$ cat src/rtl/handshake_rr_arbiter.sv
// Round-robin arbiter merging N_REQ ready/valid requesters onto one registered
// ready/valid output, with per-owner burst locking bounded by MAX_BURST beats.
module handshake_rr_arbiter #(
    parameter int N_REQ      = 3,
    parameter int DATA_WIDTH = 4,
    parameter int MAX_BURST  = 4,
    localparam int IDW = $clog2(N_REQ),
    localparam int CW  = $clog2(MAX_BURST + 1)
) (
    input  logic                        CLK,
    input  logic                        ASYNCRESET,
    input  logic [N_REQ-1:0]            req_valid,
    output logic [N_REQ-1:0]            req_ready,
    input  logic [N_REQ*DATA_WIDTH-1:0] req_data,
    output logic                        out_valid,
    input  logic                        out_ready,
    output logic [DATA_WIDTH-1:0]       out_data,
    output logic [IDW-1:0]              out_id,
    output logic                        dbg_locked,
    output logic [CW-1:0]               dbg_cnt
);

    // Handshake: a beat moves on a channel in any cycle where its valid and
    // ready are both high at the rising edge; valid may drop without a
    // transfer, and ready never depends on the payload.

    typedef enum logic {
        IDLE   = 1'b0,
        LOCKED = 1'b1
    } state_t;

    state_t         state, state_n;
    logic [IDW-1:0] ptr, ptr_n;
    logic [IDW-1:0] owner, owner_n;
    logic [CW-1:0]  cnt, cnt_n;
    logic [CW-1:0]  cnt_beat;
    logic [IDW-1:0] sel;
    logic [IDW-1:0] scan_base;
    logic           any_valid;
    logic           can_load;
    logic           accept;
    logic           owner_drop;

    function automatic logic [IDW-1:0] wrap_inc(input logic [IDW-1:0] x);
        return (x == IDW'(N_REQ - 1)) ? '0 : x + IDW'(1);
    endfunction

    function automatic logic [IDW-1:0] first_valid(input logic [N_REQ-1:0] v,
                                                   input logic [IDW-1:0]   base);
        logic [IDW-1:0] idx;
        logic [IDW-1:0] pick;
        logic           found;
        idx   = base;
        pick  = base;
        found = 1'b0;
        for (int k = 0; k < N_REQ; k++) begin
            if (!found && v[idx]) begin
                pick  = idx;
                found = 1'b1;
            end
            idx = wrap_inc(idx);
        end
        return pick;
    endfunction

    // A dropped owner releases the lock in the same cycle, so the scan
    // already starts past it and another requester can win immediately.
    always_comb begin
        any_valid  = |req_valid;
        can_load   = !out_valid || out_ready;
        owner_drop = (state == LOCKED) && !req_valid[owner];
        scan_base  = owner_drop ? wrap_inc(owner) : ptr;
        if ((state == LOCKED) && req_valid[owner]) begin
            sel = owner;
        end else begin
            sel = first_valid(req_valid, scan_base);
        end
        accept    = can_load && any_valid;
        req_ready = '0;
        if (accept) begin
            req_ready[sel] = 1'b1;
        end
    end

    always_comb begin
        state_n  = state;
        owner_n  = owner;
        cnt_n    = cnt;
        ptr_n    = ptr;
        cnt_beat = ((state == LOCKED) && (sel == owner)) ? cnt + CW'(1) : CW'(1);
        if (owner_drop) begin
            state_n = IDLE;
            cnt_n   = '0;
            ptr_n   = wrap_inc(owner);
        end
        if (accept) begin
            owner_n = sel;
            if (cnt_beat == CW'(MAX_BURST)) begin
                state_n = IDLE;
                cnt_n   = '0;
                ptr_n   = wrap_inc(sel);
            end else begin
                state_n = LOCKED;
                cnt_n   = cnt_beat;
            end
        end
    end

    always_ff @(posedge CLK or posedge ASYNCRESET) begin
        if (ASYNCRESET) begin
            state <= IDLE;
            owner <= '0;
            cnt   <= '0;
            ptr   <= '0;
        end else begin
            state <= state_n;
            owner <= owner_n;
            cnt   <= cnt_n;
            ptr   <= ptr_n;
        end
    end

    // Drain and reload in the same cycle simply overwrite the register.
    always_ff @(posedge CLK or posedge ASYNCRESET) begin
        if (ASYNCRESET) begin
            out_valid <= 1'b0;
            out_data  <= '0;
            out_id    <= '0;
        end else if (accept) begin
            out_valid <= 1'b1;
            out_data  <= req_data[sel*DATA_WIDTH +: DATA_WIDTH];
            out_id    <= sel;
        end else if (out_ready) begin
            out_valid <= 1'b0;
        end
    end

    assign dbg_locked = (state == LOCKED);
    assign dbg_cnt    = cnt;

endmodule
$ cat config.mk
export PLATFORM = ihp-sg13g2
export DESIGN_NAME = handshake_rr_arbiter
export DESIGN_NICKNAME = d
export VERILOG_FILES = /design/src/rtl/handshake_rr_arbiter.sv
export SDC_FILE = /design/constraint.sdc
export NUM_CORES = 1
export LEC_CHECK = 0
export BUFFER_PORTS_ARGS = -buffer_cell sg13g2_buf_2
export CELL_PAD_IN_SITES_DETAIL_PLACEMENT = 0
export CELL_PAD_IN_SITES_GLOBAL_PLACEMENT = 1
export CORE_MARGIN = 20
export CORE_UTILIZATION = 40
export CTS_CLUSTER_DIAMETER = 80
export DETAILED_ROUTE_END_ITERATION = 16
export HOLD_SLACK_MARGIN = 0.03
export PLACE_DENSITY = 0.78
export SYNTH_ARGS = -nofsm -noshare
export SYNTH_HDL_FRONTEND = slang
export SYNTH_SLANG_ARGS = --single-unit
$ cat constraint.sdc
create_clock -name CLK -period 2.3 [get_ports CLK]
set_input_delay 0.575 -clock CLK [delete_from_list [all_inputs] [get_ports CLK]]
set_output_delay 0.575 -clock CLK [all_outputs]
set_load 0.01 [all_outputs]
==> tab_implementation.tex, run 1 <==
\begin{tabular}{lr}
\hline
Metric & Value \\
\hline
\multicolumn{2}{l}{\textbf{Critical path}} \\
Critical-path maximum fanout & 6 \\
Critical path data arrival time & between 1500 and 2000 ps \\
Required time reported for the critical path endpoint & roughly 1700 ps \\
Cell with the largest stage delay on the worst path & sg13g2\_and4\_1 \\
Crit-path cells & buf\_2 > mux2\_1 > a22oi\_1 > o21ai\_1 > and4\_1 > or2\_2 > nor2\_2 > and2\_1 > buf\_2 \\
CP dominant cell by count & sg13g2\_buf\_2 \\
Number of buffers and inverters on the critical path & 2 \\
Critical Path Source Type & input pin \\
Crit-path max cell delay & about 180 ps \\
Kind of critical path & input pin to output port \\
Dominant delay contributor by cell family on the critical path & simple AND/OR/NAND/NOR gates \\
Worst Setup End Kind & output port \\
\multicolumn{2}{l}{\textbf{Logic synthesis}} \\
Warning count from the yosys run & 1 \\
Sequential area share after synthesis & 0.360 \\
Multiplexer share of the synthesized area & 0.104 \\
Synthesized-area fraction occupied by ao, oa, aoi and oai cells & 0.223 \\
Netlist area before placement & between 1500 and 2000 sq um \\
Share of the synthesized area in the top cell type & 0.360 \\
Synth area leaders & sg13g2\_dfrbpq\_1 36\%, sg13g2\_mux2\_1 9.2\%, sg13g2\_o21ai\_1 6.7\% \\
Synthesized-area fraction occupied by xor and xnor cells & 0 \\
Number of nets in the synthesized netlist & 138 \\
Biggest area consumer among synthesized cells & sg13g2\_dfrbpq\_1 \\
Synthesized netlist cell count & between 100 and 150 \\
Syn\_area\_per\_cell & approximately 15 sq um \\
Main combinational cell family by area after synthesis & simple AND/OR/NAND/NOR gates \\
Flip-flop and latch count after synthesis & 13 \\
Count of unique library cells instantiated by Yosys & 30 \\
Dominant synthesized flop cell & sg13g2\_dfrbpq\_1 \\
Simple-gate share of the synthesized area & 0.242 \\
\multicolumn{2}{l}{\textbf{Drt}} \\
Wirelength, routed & 3890 microns \\
Initial drt markers & 38 \\
Number of DRC violations after detailed routing & 0 \\
Routed wire per std cell & $\sim$24 microns \\
1st-pass router iterations & 4 \\
Total via count in the routed design & 947 \\
Number of antenna-violating nets in the routed design & 0 \\
Average via count per standard cell & a little under 6 \\
\multicolumn{2}{l}{\textbf{Clock network}} \\
Latest clock arrival within the worst-skew pair & $\sim$180 ps \\
Num Clock Sinks & 13 \\
TritonCTS clock tree & done \\
Clock slew at the register clock pins of the worst setup and hold paths & around 70 ps \\
Number of gates resized after cts & 0 \\
Number of buffers inserted during clock tree synthesis & 3 \\
Root Driver & sg13g2\_buf\_2 \\
Total number of H-tree levels & 1 \\
CTS max path bufs & 2 \\
\multicolumn{2}{l}{\textbf{Finish}} \\
Antenna diode count & 0 \\
Post-layout net count & roughly 180 \\
Layout overhead on the synthesized area & 17.4\% \\
Proportion of layout cells with a drive suffix above 1 & 0.244 \\
Filler-free cell count of the finished design & 160 \\
\multicolumn{2}{l}{\textbf{STA}} \\
Slew @ Worst Pin & 393 ps \\
Worst rel slew slack & 0.843 \\
Worst clock skew on the final layout & roughly 9.4 ps \\
Fin Setup TNS & 0 ps \\
RSZ-0062 raised after global routing & false \\
Min Tclk post-route & 2220 ps \\
Number of max-fanout violations in the final report & 0 \\
Setup-failing EPs final & 0 \\
Final period utilization & 0.966 \\
Final count of hold timing violations & 0 \\
Count of pins over their slew limit & 0 \\
Top achievable clock speed & around 450 MHz \\
Final worst-path setup slack & between 70 and 80 ps \\
\multicolumn{2}{l}{\textbf{Global route}} \\
Largest net degree at the start of global routing & 9 \\
Global-route total usage across every layer & 0.0500 \\
Vias in the first global route & between 1000 and 1500 \\
Antenna violations before repair & 0 \\
Remaining global-route overflow & 0 \\
Wire length of the first global-routing pass & just over 6000 microns \\
\multicolumn{2}{l}{\textbf{Die}} \\
I/O pin count & 32 \\
Area enclosed by the die boundary & roughly 11000 sq um \\
Row cnt & 16 \\
Total core area & roughly 4000 sq um \\
Die outline height & 106 microns \\
Initial core utilization & 0.441 \\
Horizontal extent of the die & between 100 and 150 microns \\
Number of tap cells inserted & 0 \\
\multicolumn{2}{l}{\textbf{Min path}} \\
Class of the tightest hold or removal check & register to register \\
\multicolumn{2}{l}{\textbf{Status}} \\
Status & complete, no violations \\
\multicolumn{2}{l}{\textbf{Power and ir drop}} \\
Peak ir drop on the vdd network & 4.09 mV \\
Power per unit of standard cell area & about 500 nW/um\^{}2 \\
Leakage power & around 130 nW \\
\multicolumn{2}{l}{\textbf{Placed design}} \\
Final weighted congestion in routability-driven placement & around 0.52 \\
Final HPWL DP & approximately 3200 microns \\
Number of placed cells counting well taps & around 160 \\
Setup slack at placement & between 90 and 100 ps \\
Input/output buffers & 31 \\
\multicolumn{2}{l}{\textbf{Run}} \\
Maxcap violations & 0 \\
\hline
\end{tabular}
-- cell usage after synthesis (3+ instances only) --
master and instances:
sg13g2_o21ai_1 13, sg13g2_mux2_1 9, sg13g2_a22oi_1 6, sg13g2_nand2_1 8, sg13g2_nand2b_1 8, sg13g2_a221oi_1 3, sg13g2_inv_1 7, sg13g2_nor2_1 6
sg13g2_a21o_1 6, sg13g2_a21oi_1 10, sg13g2_nand3b_1 3, sg13g2_and2_1 3, sg13g2_nor2b_1 5, sg13g2_dfrbpq_1 13, sg13g2_buf_2 3
-- path summary, 6_finish.rpt --
kind	depth (start not counted)	endpoint	from	slack [ps]
worst max-delay path	9	req_ready[2]	req_valid[1]	80
worst min-delay path	2	dbg_cnt[2]	dbg_cnt[2]	310
worst max register to register	8	out_data[2]	out_id[0]	730
worst min register to register	2	dbg_cnt[2]	dbg_cnt[2]	310
max in group asynchronous	3	dbg_cnt[1]	ASYNCRESET	1290
min in group asynchronous	2	out_data[1]	ASYNCRESET	710
-- cells by family (layout without fill, tap and decap cells) --
group,count (synthesis),count (layout)
AOI/OAI and AO/OA,38,38
buffers and inverters,13,53
DFF,13,13
muxes,10,10
and+or+nand+nor,46,46
-- metal layers --
metal,wire length [microns],track usage
Metal2,2090,0.130
Metal3,1730,0.0770
Metal4,69,0
Metal5,0,0
-- registers in the layout (all words and copies together) (netlist names) --
register	count
dbg_locked	1
ptr	2
out_data	4
dbg_cnt	3
out_id	2
out_valid	1
-- placed cells by master (no fill, tap or decap), types with 2 or more instances in the layout --
cell | synthesis | routed
sg13g2_nor2_1 | 6 | 6
sg13g2_dfrbpq_1 | 13 | 13
sg13g2_mux2_1 | 9 | 9
sg13g2_a22oi_1 | 6 | 6
sg13g2_or2_1 | 2 | 2
sg13g2_nand2b_1 | 8 | 8
sg13g2_a21o_1 | 6 | 6
sg13g2_buf_2 | 3 | 34
sg13g2_a21oi_1 | 10 | 10
sg13g2_buf_1 | 2 | 11
sg13g2_inv_1 | 7 | 8
sg13g2_o21ai_1 | 13 | 13
sg13g2_nand3b_1 | 3 | 3
sg13g2_nor2b_1 | 5 | 5
sg13g2_nand2_1 | 8 | 8
sg13g2_and2_1 | 3 | 3
sg13g2_a221oi_1 | 3 | 3
-- worst reg2reg max path: stages, from the launching register on --
cell	delay, ps
sg13g2_dfrbpq_1	270
sg13g2_buf_1	180
sg13g2_nor2b_1	100
sg13g2_a22oi_1	170
sg13g2_mux2_2	250
sg13g2_or2_2	170
sg13g2_nor2_2	60
sg13g2_buf_1	140
sg13g2_a21o_1	130
-- where the power goes --
group          internal, W  switching, W
Sequential        0.000415     0.0000542
Combinational     0.000255      0.000258
Clock            0.0000276     0.0000462
Total             0.000698      0.000359
-- repair_timing --
item                       CTS  global route
setup endpoints to repair    0             1
hold buffers                 0             0
setup buffers                0             1
-- metrics by stage --
| stage | total power, W | hold WS [ps] | util | cell area (sq um) |
|---|---|---|---|---|
| 2_1_floorplan | 0.000845 | 290 | - | 1770 |
| 3_3_place_gp | 0.000987 | 284 | 0.508 | 2030 |
| 3_5_place_dp | 0.000987 | 295 | 0.508 | 2030 |
| 4_1_cts | 0.00106 | 313 | 0.516 | 2070 |
| 5_1_grt | 0.00113 | 334 | 0.518 | 2070 |
| 6_report | 0.00106 | 308 | 0.518 | 2070 |
-- cell type report --
cell class	instances	area [sq um]
Clock buffer	3	27.2
Clock inverter	1	5.44
Fill cell	238	1930
Inverter	7	38.1
Multi-Input combinational cell	94	1010
Sequential cell	13	637
Timing Repair Buffer	42	361
Note: power is estimated with default switching activity, not from simulation.
==> run 2, diff against run 1 <==
Settings changed: GPL_TIMING_DRIVEN from default to 0.
==> tab_implementation.tex, run 2 (synthesis gave the netlist of run 1 again) <==
\begin{tabular}{lr}
\hline
Metric & Value \\
\hline
\multicolumn{2}{l}{\textbf{Clock network}} \\
Number of buffers inserted during clock tree synthesis & 3 \\
Post-cts hold buffer count & 0 \\
Num Clock Sinks & 13 \\
Total number of H-tree levels & 1 \\
Latest clock arrival within the worst-skew pair & about 180 ps \\
Clock slew at the register clock pins of the worst setup and hold paths & 70 ps \\
CTS max path bufs & 2 \\
TritonCTS clock tree & done \\
Root Driver & sg13g2\_buf\_2 \\
\multicolumn{2}{l}{\textbf{Finish}} \\
Utilization of the core after routing & 0.574 \\
Max reg flops & 4 \\
Antenna diode count & 0 \\
Layout overhead on the synthesized area & 30.2\% \\
Leading cell type in the layout, fill and taps excluded & sg13g2\_buf\_2 \\
Register with the most flip-flops & out\_data \\
Proportion of layout cells with a drive suffix above 1 & 0.311 \\
Most frequent cells in the layout & 43 x sg13g2\_buf\_2, 20 x sg13g2\_buf\_1, 13 x sg13g2\_o21ai\_1 \\
Filler-free cell count of the finished design & between 150 and 200 \\
Post-layout net count & about 200 \\
\multicolumn{2}{l}{\textbf{STA}} \\
Worst clock skew on the final layout & around 6.0 ps \\
Top achievable clock speed & 445 MHz \\
Number of max-fanout violations in the final report & 0 \\
Min Tclk post-route & roughly 2200 ps \\
Setup-failing EPs final & 0 \\
Count of pins over their slew limit & 0 \\
Final count of hold timing violations & 0 \\
Final worst-path setup slack & a little over 50 ps \\
Slew @ Worst Pin & about 410 ps \\
Worst rel slew slack & 0.838 \\
Final period utilization & 0.978 \\
Hold slack & approximately 320 ps \\
\multicolumn{2}{l}{\textbf{Min path}} \\
Class of the tightest hold or removal check & register to register \\
\multicolumn{2}{l}{\textbf{Drt}} \\
1st-pass router iterations & 4 \\
Routed length on Metal2 & around 2400 microns \\
Number of DRC violations after detailed routing & 0 \\
Average via count per standard cell & 5.97 \\
Initial drt markers & 66 \\
Total via count in the routed design & about 1100 \\
Wirelength, routed & $\sim$4300 microns \\
Number of antenna-violating nets in the routed design & 0 \\
Wire length on Metal4 & approximately 89 microns \\
Routed wire per std cell & between 20 and 25 microns \\
WL Metal3 & about 1900 microns \\
\multicolumn{2}{l}{\textbf{Die}} \\
Die outline height & roughly 110 microns \\
Horizontal extent of the die & approximately 110 microns \\
Initial core utilization & 0.441 \\
Area enclosed by the die boundary & 11300 sq um \\
Total core area & $\sim$4000 sq um \\
Number of tap cells inserted & 0 \\
Row cnt & 16 \\
I/O pin count & 32 \\
\multicolumn{2}{l}{\textbf{Power and ir drop}} \\
Leakage power & 118 nW \\
Power per unit of standard cell area & just over 500 nW/um\^{}2 \\
Final total power & about 0.0012 W \\
Peak ir drop on the vdd network & roughly 3.5 mV \\
\multicolumn{2}{l}{\textbf{Placed design}} \\
Setup slack at placement & -103 ps \\
Input/output buffers & 31 \\
Number of placed cells counting well taps & about 160 \\
Final HPWL DP & $\sim$3300 microns \\
Final weighted congestion in routability-driven placement & between 0.5 and 0.6 \\
\multicolumn{2}{l}{\textbf{Critical path}} \\
CP dominant cell by count & sg13g2\_buf\_2 \\
Required time reported for the critical path endpoint & 1730 ps \\
Worst Setup End Kind & output port \\
Kind of critical path & input pin to output port \\
Crit-path cells & buf\_2 > mux2\_2 > a22oi\_1 > buf\_2 > mux2\_2 > or2\_2 > nor2\_2 > and2\_1 > buf\_2 \\
Critical Path Source Type & input pin \\
Crit-path max cell delay & approximately 180 ps \\
Critical path data arrival time & around 1700 ps \\
Cell with the largest stage delay on the worst path & sg13g2\_mux2\_2 \\
Critical-path maximum fanout & 5 \\
\multicolumn{2}{l}{\textbf{Run}} \\
Maxcap violations & 0 \\
\multicolumn{2}{l}{\textbf{Global route}} \\
Largest net degree at the start of global routing & 9 \\
Global-route total usage across every layer & 0.0545 \\
Wire length of the first global-routing pass & slightly below 7000 microns \\
Vias in the first global route & between 1000 and 1500 \\
Antenna violations before repair & 0 \\
Remaining global-route overflow & 0 \\
\multicolumn{2}{l}{\textbf{Status}} \\
Status & complete, no violations \\
\hline
\end{tabular}
[run 2: critical path: cells and delay by family]
family	cells	cell delay, ps
AO/OA/AOI/OAI	1	110
AND/OR/NAND/NOR	3	370
buffers and inverters	3	270
multiplexers	2	330
[run 2: timing repair]
| action | 4_1_cts | 5_1_grt |
|---|---|---|
| pin swaps | 2 | 6 |
| setup buffers | 4 | 15 |
| gates cloned | 0 | 0 |
| setup endpoints to repair | 3 | 3 |
| gates resized for setup | 3 | 8 |
[run 2: power by group]
group	internal [W]	switching (W)
clock network	0.0000277	0.0000505
registers	0.000416	0.0000464
logic	0.000328	0.000298
[run 2: layout make-up]
type,instances,area [sq um]
Buffer,6,87.1
Clock buffer,3,27.2
Clock inverter,1,5.44
Fill cell,237,1710
Inverter,7,38.1
Multi-Input combinational cell,94,1020
Sequential cell,13,639
Timing Repair Buffer,56,481
[run 2: worst paths after layout]
| check | from | to | slack (ps) | cells past startpoint |
|---|---|---|---|---|
| setup / recovery | req_valid[0] | req_ready[2] | 50 | 9 |
| hold / removal | dbg_cnt[2] | dbg_cnt[2] | 320 | 2 |
| setup reg to reg | dbg_locked | out_data[1] | 620 | 14 |
| hold reg to reg | dbg_cnt[2] | dbg_cnt[2] | 320 | 2 |
| max in group asynchronous | ASYNCRESET | dbg_cnt[1] | 1190 | 4 |
| min in group asynchronous | ASYNCRESET | ptr[0] | 800 | 3 |
[run 2: through the flow]
stage                     area, sq um  TNS (ps)
after floorplan                  1770         0
after global placement           2050     -73.5
after detailed placement         2090      -103
after CTS                        2160         0
after global routing             2300     -16.5
final                            2300         0
[run 2: layer usage]
metal	track usage	vias up	share of wire
Metal1	-	554	-
Metal2	0.142	499	0.55
Metal3	0.0833	22	0.43
Metal4	0	0	0.021
Metal5	0	-	0
==> run 3, diff against run 2 <==
Settings changed: CELL_PAD_IN_SITES_DETAIL_PLACEMENT 0 to default, CELL_PAD_IN_SITES_GLOBAL_PLACEMENT 1 to default, CORE_AREA from default to 20 20 83 86, CORE_MARGIN 20 to default, CORE_UTILIZATION 40 to default, DIE_AREA from default to 0 0 103 106, PLACE_DENSITY 0.78 to 0.69.
Clock period 2.3 ns to 2.1 ns, I/O delays scaled along.
==> tab_implementation.tex, run 3 (synthesis gave the netlist of run 1 again) <==
\begin{tabular}{lr}
\hline
Metric & Value \\
\hline
\multicolumn{2}{l}{\textbf{Finish}} \\
Antenna diode count & 0 \\
Proportion of layout cells with a drive suffix above 1 & 0.315 \\
Most frequent cells in the layout & 39 x sg13g2\_buf\_2, 23 x sg13g2\_buf\_1, 13 x sg13g2\_o21ai\_1 \\
Max reg flops & 4 \\
Post-layout net count & 200 \\
Leading cell type in the layout, fill and taps excluded & sg13g2\_buf\_2 \\
Post-Layout Inst Area & approximately 2400 sq um \\
Register with the most flip-flops & out\_data \\
Count of fill cells added during filler insertion & just over 200 \\
Layout overhead on the synthesized area & 33.8\% \\
\multicolumn{2}{l}{\textbf{STA}} \\
Count of pins over their slew limit & 0 \\
Setup-failing EPs final & 0 \\
Top achievable clock speed & 484 MHz \\
Min Tclk post-route & a little over 2000 ps \\
Hold slack & slightly above 300 ps \\
Final period utilization & 0.984 \\
Worst rel slew slack & 0.826 \\
Worst clock skew on the final layout & $\sim$6 ps \\
Number of max-fanout violations in the final report & 0 \\
Slew @ Worst Pin & 436 ps \\
Final worst-path setup slack & around 33 ps \\
RSZ-0062 raised after global routing & true \\
Final count of hold timing violations & 0 \\
\multicolumn{2}{l}{\textbf{Placed design}} \\
Input/output buffers & 31 \\
Dpl cell area & around 2100 sq um \\
Final HPWL DP & 3260 microns \\
Setup slack at placement & -187 ps \\
Final weighted congestion in routability-driven placement & 0.541 \\
\multicolumn{2}{l}{\textbf{Critical path}} \\
Critical-path maximum fanout & 4 \\
Number of buffers and inverters on the critical path & 3 \\
Worst Setup End Kind & output port \\
Cell with the largest stage delay on the worst path & sg13g2\_mux2\_2 \\
Dominant delay contributor by cell family on the critical path & simple AND/OR/NAND/NOR gates \\
Kind of critical path & input pin to output port \\
Required time reported for the critical path endpoint & 1570 ps \\
Crit-path cells & buf\_16 > buf\_1 > nand2b\_1 > a21oi\_2 > a221oi\_1 > mux2\_2 > or2\_2 > nor2\_2 > and2\_1 > buf\_2 \\
Crit-path max cell delay & approximately 170 ps \\
Critical Path Source Type & input pin \\
Critical path data arrival time & around 1500 ps \\
\multicolumn{2}{l}{\textbf{Drt}} \\
Average via count per standard cell & 6.10 \\
1st-pass router iterations & 4 \\
Number of antenna-violating nets in the routed design & 0 \\
Routed wire per std cell & 25.1 microns \\
Routed length on Metal2 & roughly 2400 microns \\
Wirelength, routed & about 4500 microns \\
Total via count in the routed design & 1105 \\
Number of DRC violations after detailed routing & 0 \\
WL Metal3 & 2000 microns \\
Initial drt markers & around 150 \\
Wire length on Metal4 & about 170 microns \\
\multicolumn{2}{l}{\textbf{Die}} \\
I/O pin count & 32 \\
Number of tap cells inserted & 0 \\
Horizontal extent of the die & between 100 and 150 microns \\
Area enclosed by the die boundary & around 11000 sq um \\
Initial core utilization & 0.468 \\
Total core area & 3770 sq um \\
Die outline height & $\sim$110 microns \\
Row cnt & 16 \\
\multicolumn{2}{l}{\textbf{Clock network}} \\
TritonCTS clock tree & done \\
Latest clock arrival within the worst-skew pair & between 150 and 200 ps \\
Clock slew at the register clock pins of the worst setup and hold paths & roughly 80 ps \\
Num Clock Sinks & 13 \\
Post-cts hold buffer count & 0 \\
CTS max path bufs & 2 \\
Root Driver & sg13g2\_buf\_2 \\
Total number of H-tree levels & 1 \\
Number of buffers inserted during clock tree synthesis & 3 \\
\multicolumn{2}{l}{\textbf{Global route}} \\
Global-route total usage across every layer & 0.0573 \\
Wire length of the first global-routing pass & slightly below 7000 microns \\
Largest net degree at the start of global routing & 9 \\
Remaining global-route overflow & 0 \\
Antenna violations before repair & 0 \\
Vias in the first global route & $\sim$1100 \\
\multicolumn{2}{l}{\textbf{Power and ir drop}} \\
Internal power of the cells & roughly 0.00084 W \\
Proportion of power drawn by combinational gates & 0.538 \\
Peak ir drop on the vdd network & $\sim$3.4 mV \\
Sequential cell fraction of total power & 0.395 \\
Leakage power & 104 nW \\
Power per unit of standard cell area & 544 nW/um\^{}2 \\
Final total power & between 0.001 and 0.0015 W \\
Clock network fraction of design power & 0.067 \\
Net load switching power & 0.000444 W \\
Proportion of total power due to net switching & 0.345 \\
\multicolumn{2}{l}{\textbf{Min path}} \\
Class of the tightest hold or removal check & register to register \\
\multicolumn{2}{l}{\textbf{Status}} \\
Status & complete, no violations \\
\multicolumn{2}{l}{\textbf{Run}} \\
Maxcap violations & 0 \\
\hline
\end{tabular}
## run 3: cell types whose count changed in the layout (fill, tap and decap cells not counted), moves of 2 or more
| cell | change |
|---|---|
| sg13g2_a21oi_1 | -2 |
| sg13g2_a21oi_2 | +2 |
| sg13g2_buf_1 | +3 |
| sg13g2_buf_2 | -4 |
## run 3: stage by stage
step / cells / TNS, ps / utilization
4_1_cts: 175 / 0 / 0.614
6_report: 181 / 0 / 0.626
5_1_grt: 181 / -94.4 / 0.626
2_1_floorplan: 120 / 0 / -
3_3_place_gp: 151 / -210 / 0.543
3_5_place_dp: 157 / -279 / 0.554
## run 3: worst reg2reg max path: stages (launching register included)
cell,delay [ps]
sg13g2_dfrbpq_2,220
sg13g2_buf_8,90
sg13g2_nor2b_2,140
sg13g2_buf_2,130
sg13g2_a21oi_1,90
sg13g2_nor3_1,110
sg13g2_nand4_1,180
sg13g2_buf_1,120
sg13g2_nand2_2,40
sg13g2_buf_1,150
sg13g2_mux2_1,200
sg13g2_a21o_1,110
## run 3: area by class of cell
cell class | count | area, sq um | area share
Clock inverter | 1 | 5.44 | 0.00230
Sequential cell | 13 | 640 | 0.271
Buffer | 4 | 34.5 | 0.0146
Inverter | 7 | 38.1 | 0.0161
Multi-Input combinational cell | 94 | 1030 | 0.436
Clock buffer | 3 | 27.2 | 0.0115
Timing Repair Buffer | 59 | 588 | 0.249
## run 3: worst paths after layout
path	startpoint	slack, ps	to	cells after the start
worst max-delay path	req_valid[1]	30	req_ready[2]	10
worst min-delay path	dbg_cnt[2]	310	dbg_cnt[2]	2
worst max register to register	dbg_locked	410	out_data[1]	11
worst min register to register	dbg_cnt[2]	310	dbg_cnt[2]	2
max in group asynchronous	ASYNCRESET	1050	out_data[1]	4
min in group asynchronous	ASYNCRESET	750	ptr[1]	3
## run 3: timing repair
action                                  4_1_cts  5_1_grt
pin swaps                                     7        9
endpoints found under the setup margin        3        3
resized for setup                            13        9
setup buffers                                14        8
hold endpoints to repair                      0        0
## run 3: layer usage
layer / part of all wire / global-route usage
Metal2: 0.52 / 0.156
Metal3: 0.44 / 0.0843
Metal4: 0.038 / 0
Metal5: 0 / 0
## run 3: power by group through the flow
stage	clock network [W]	logic [W]	registers [W]
final	0.0000864	0.000691	0.000508
after CTS	0.0000896	0.000660	0.000505
after global routing	0.0000946	0.000755	0.000517
after global placement	0	0.000575	0.000509
after detailed placement	0	0.000596	0.000512
after floorplan	0	0.000409	0.000516
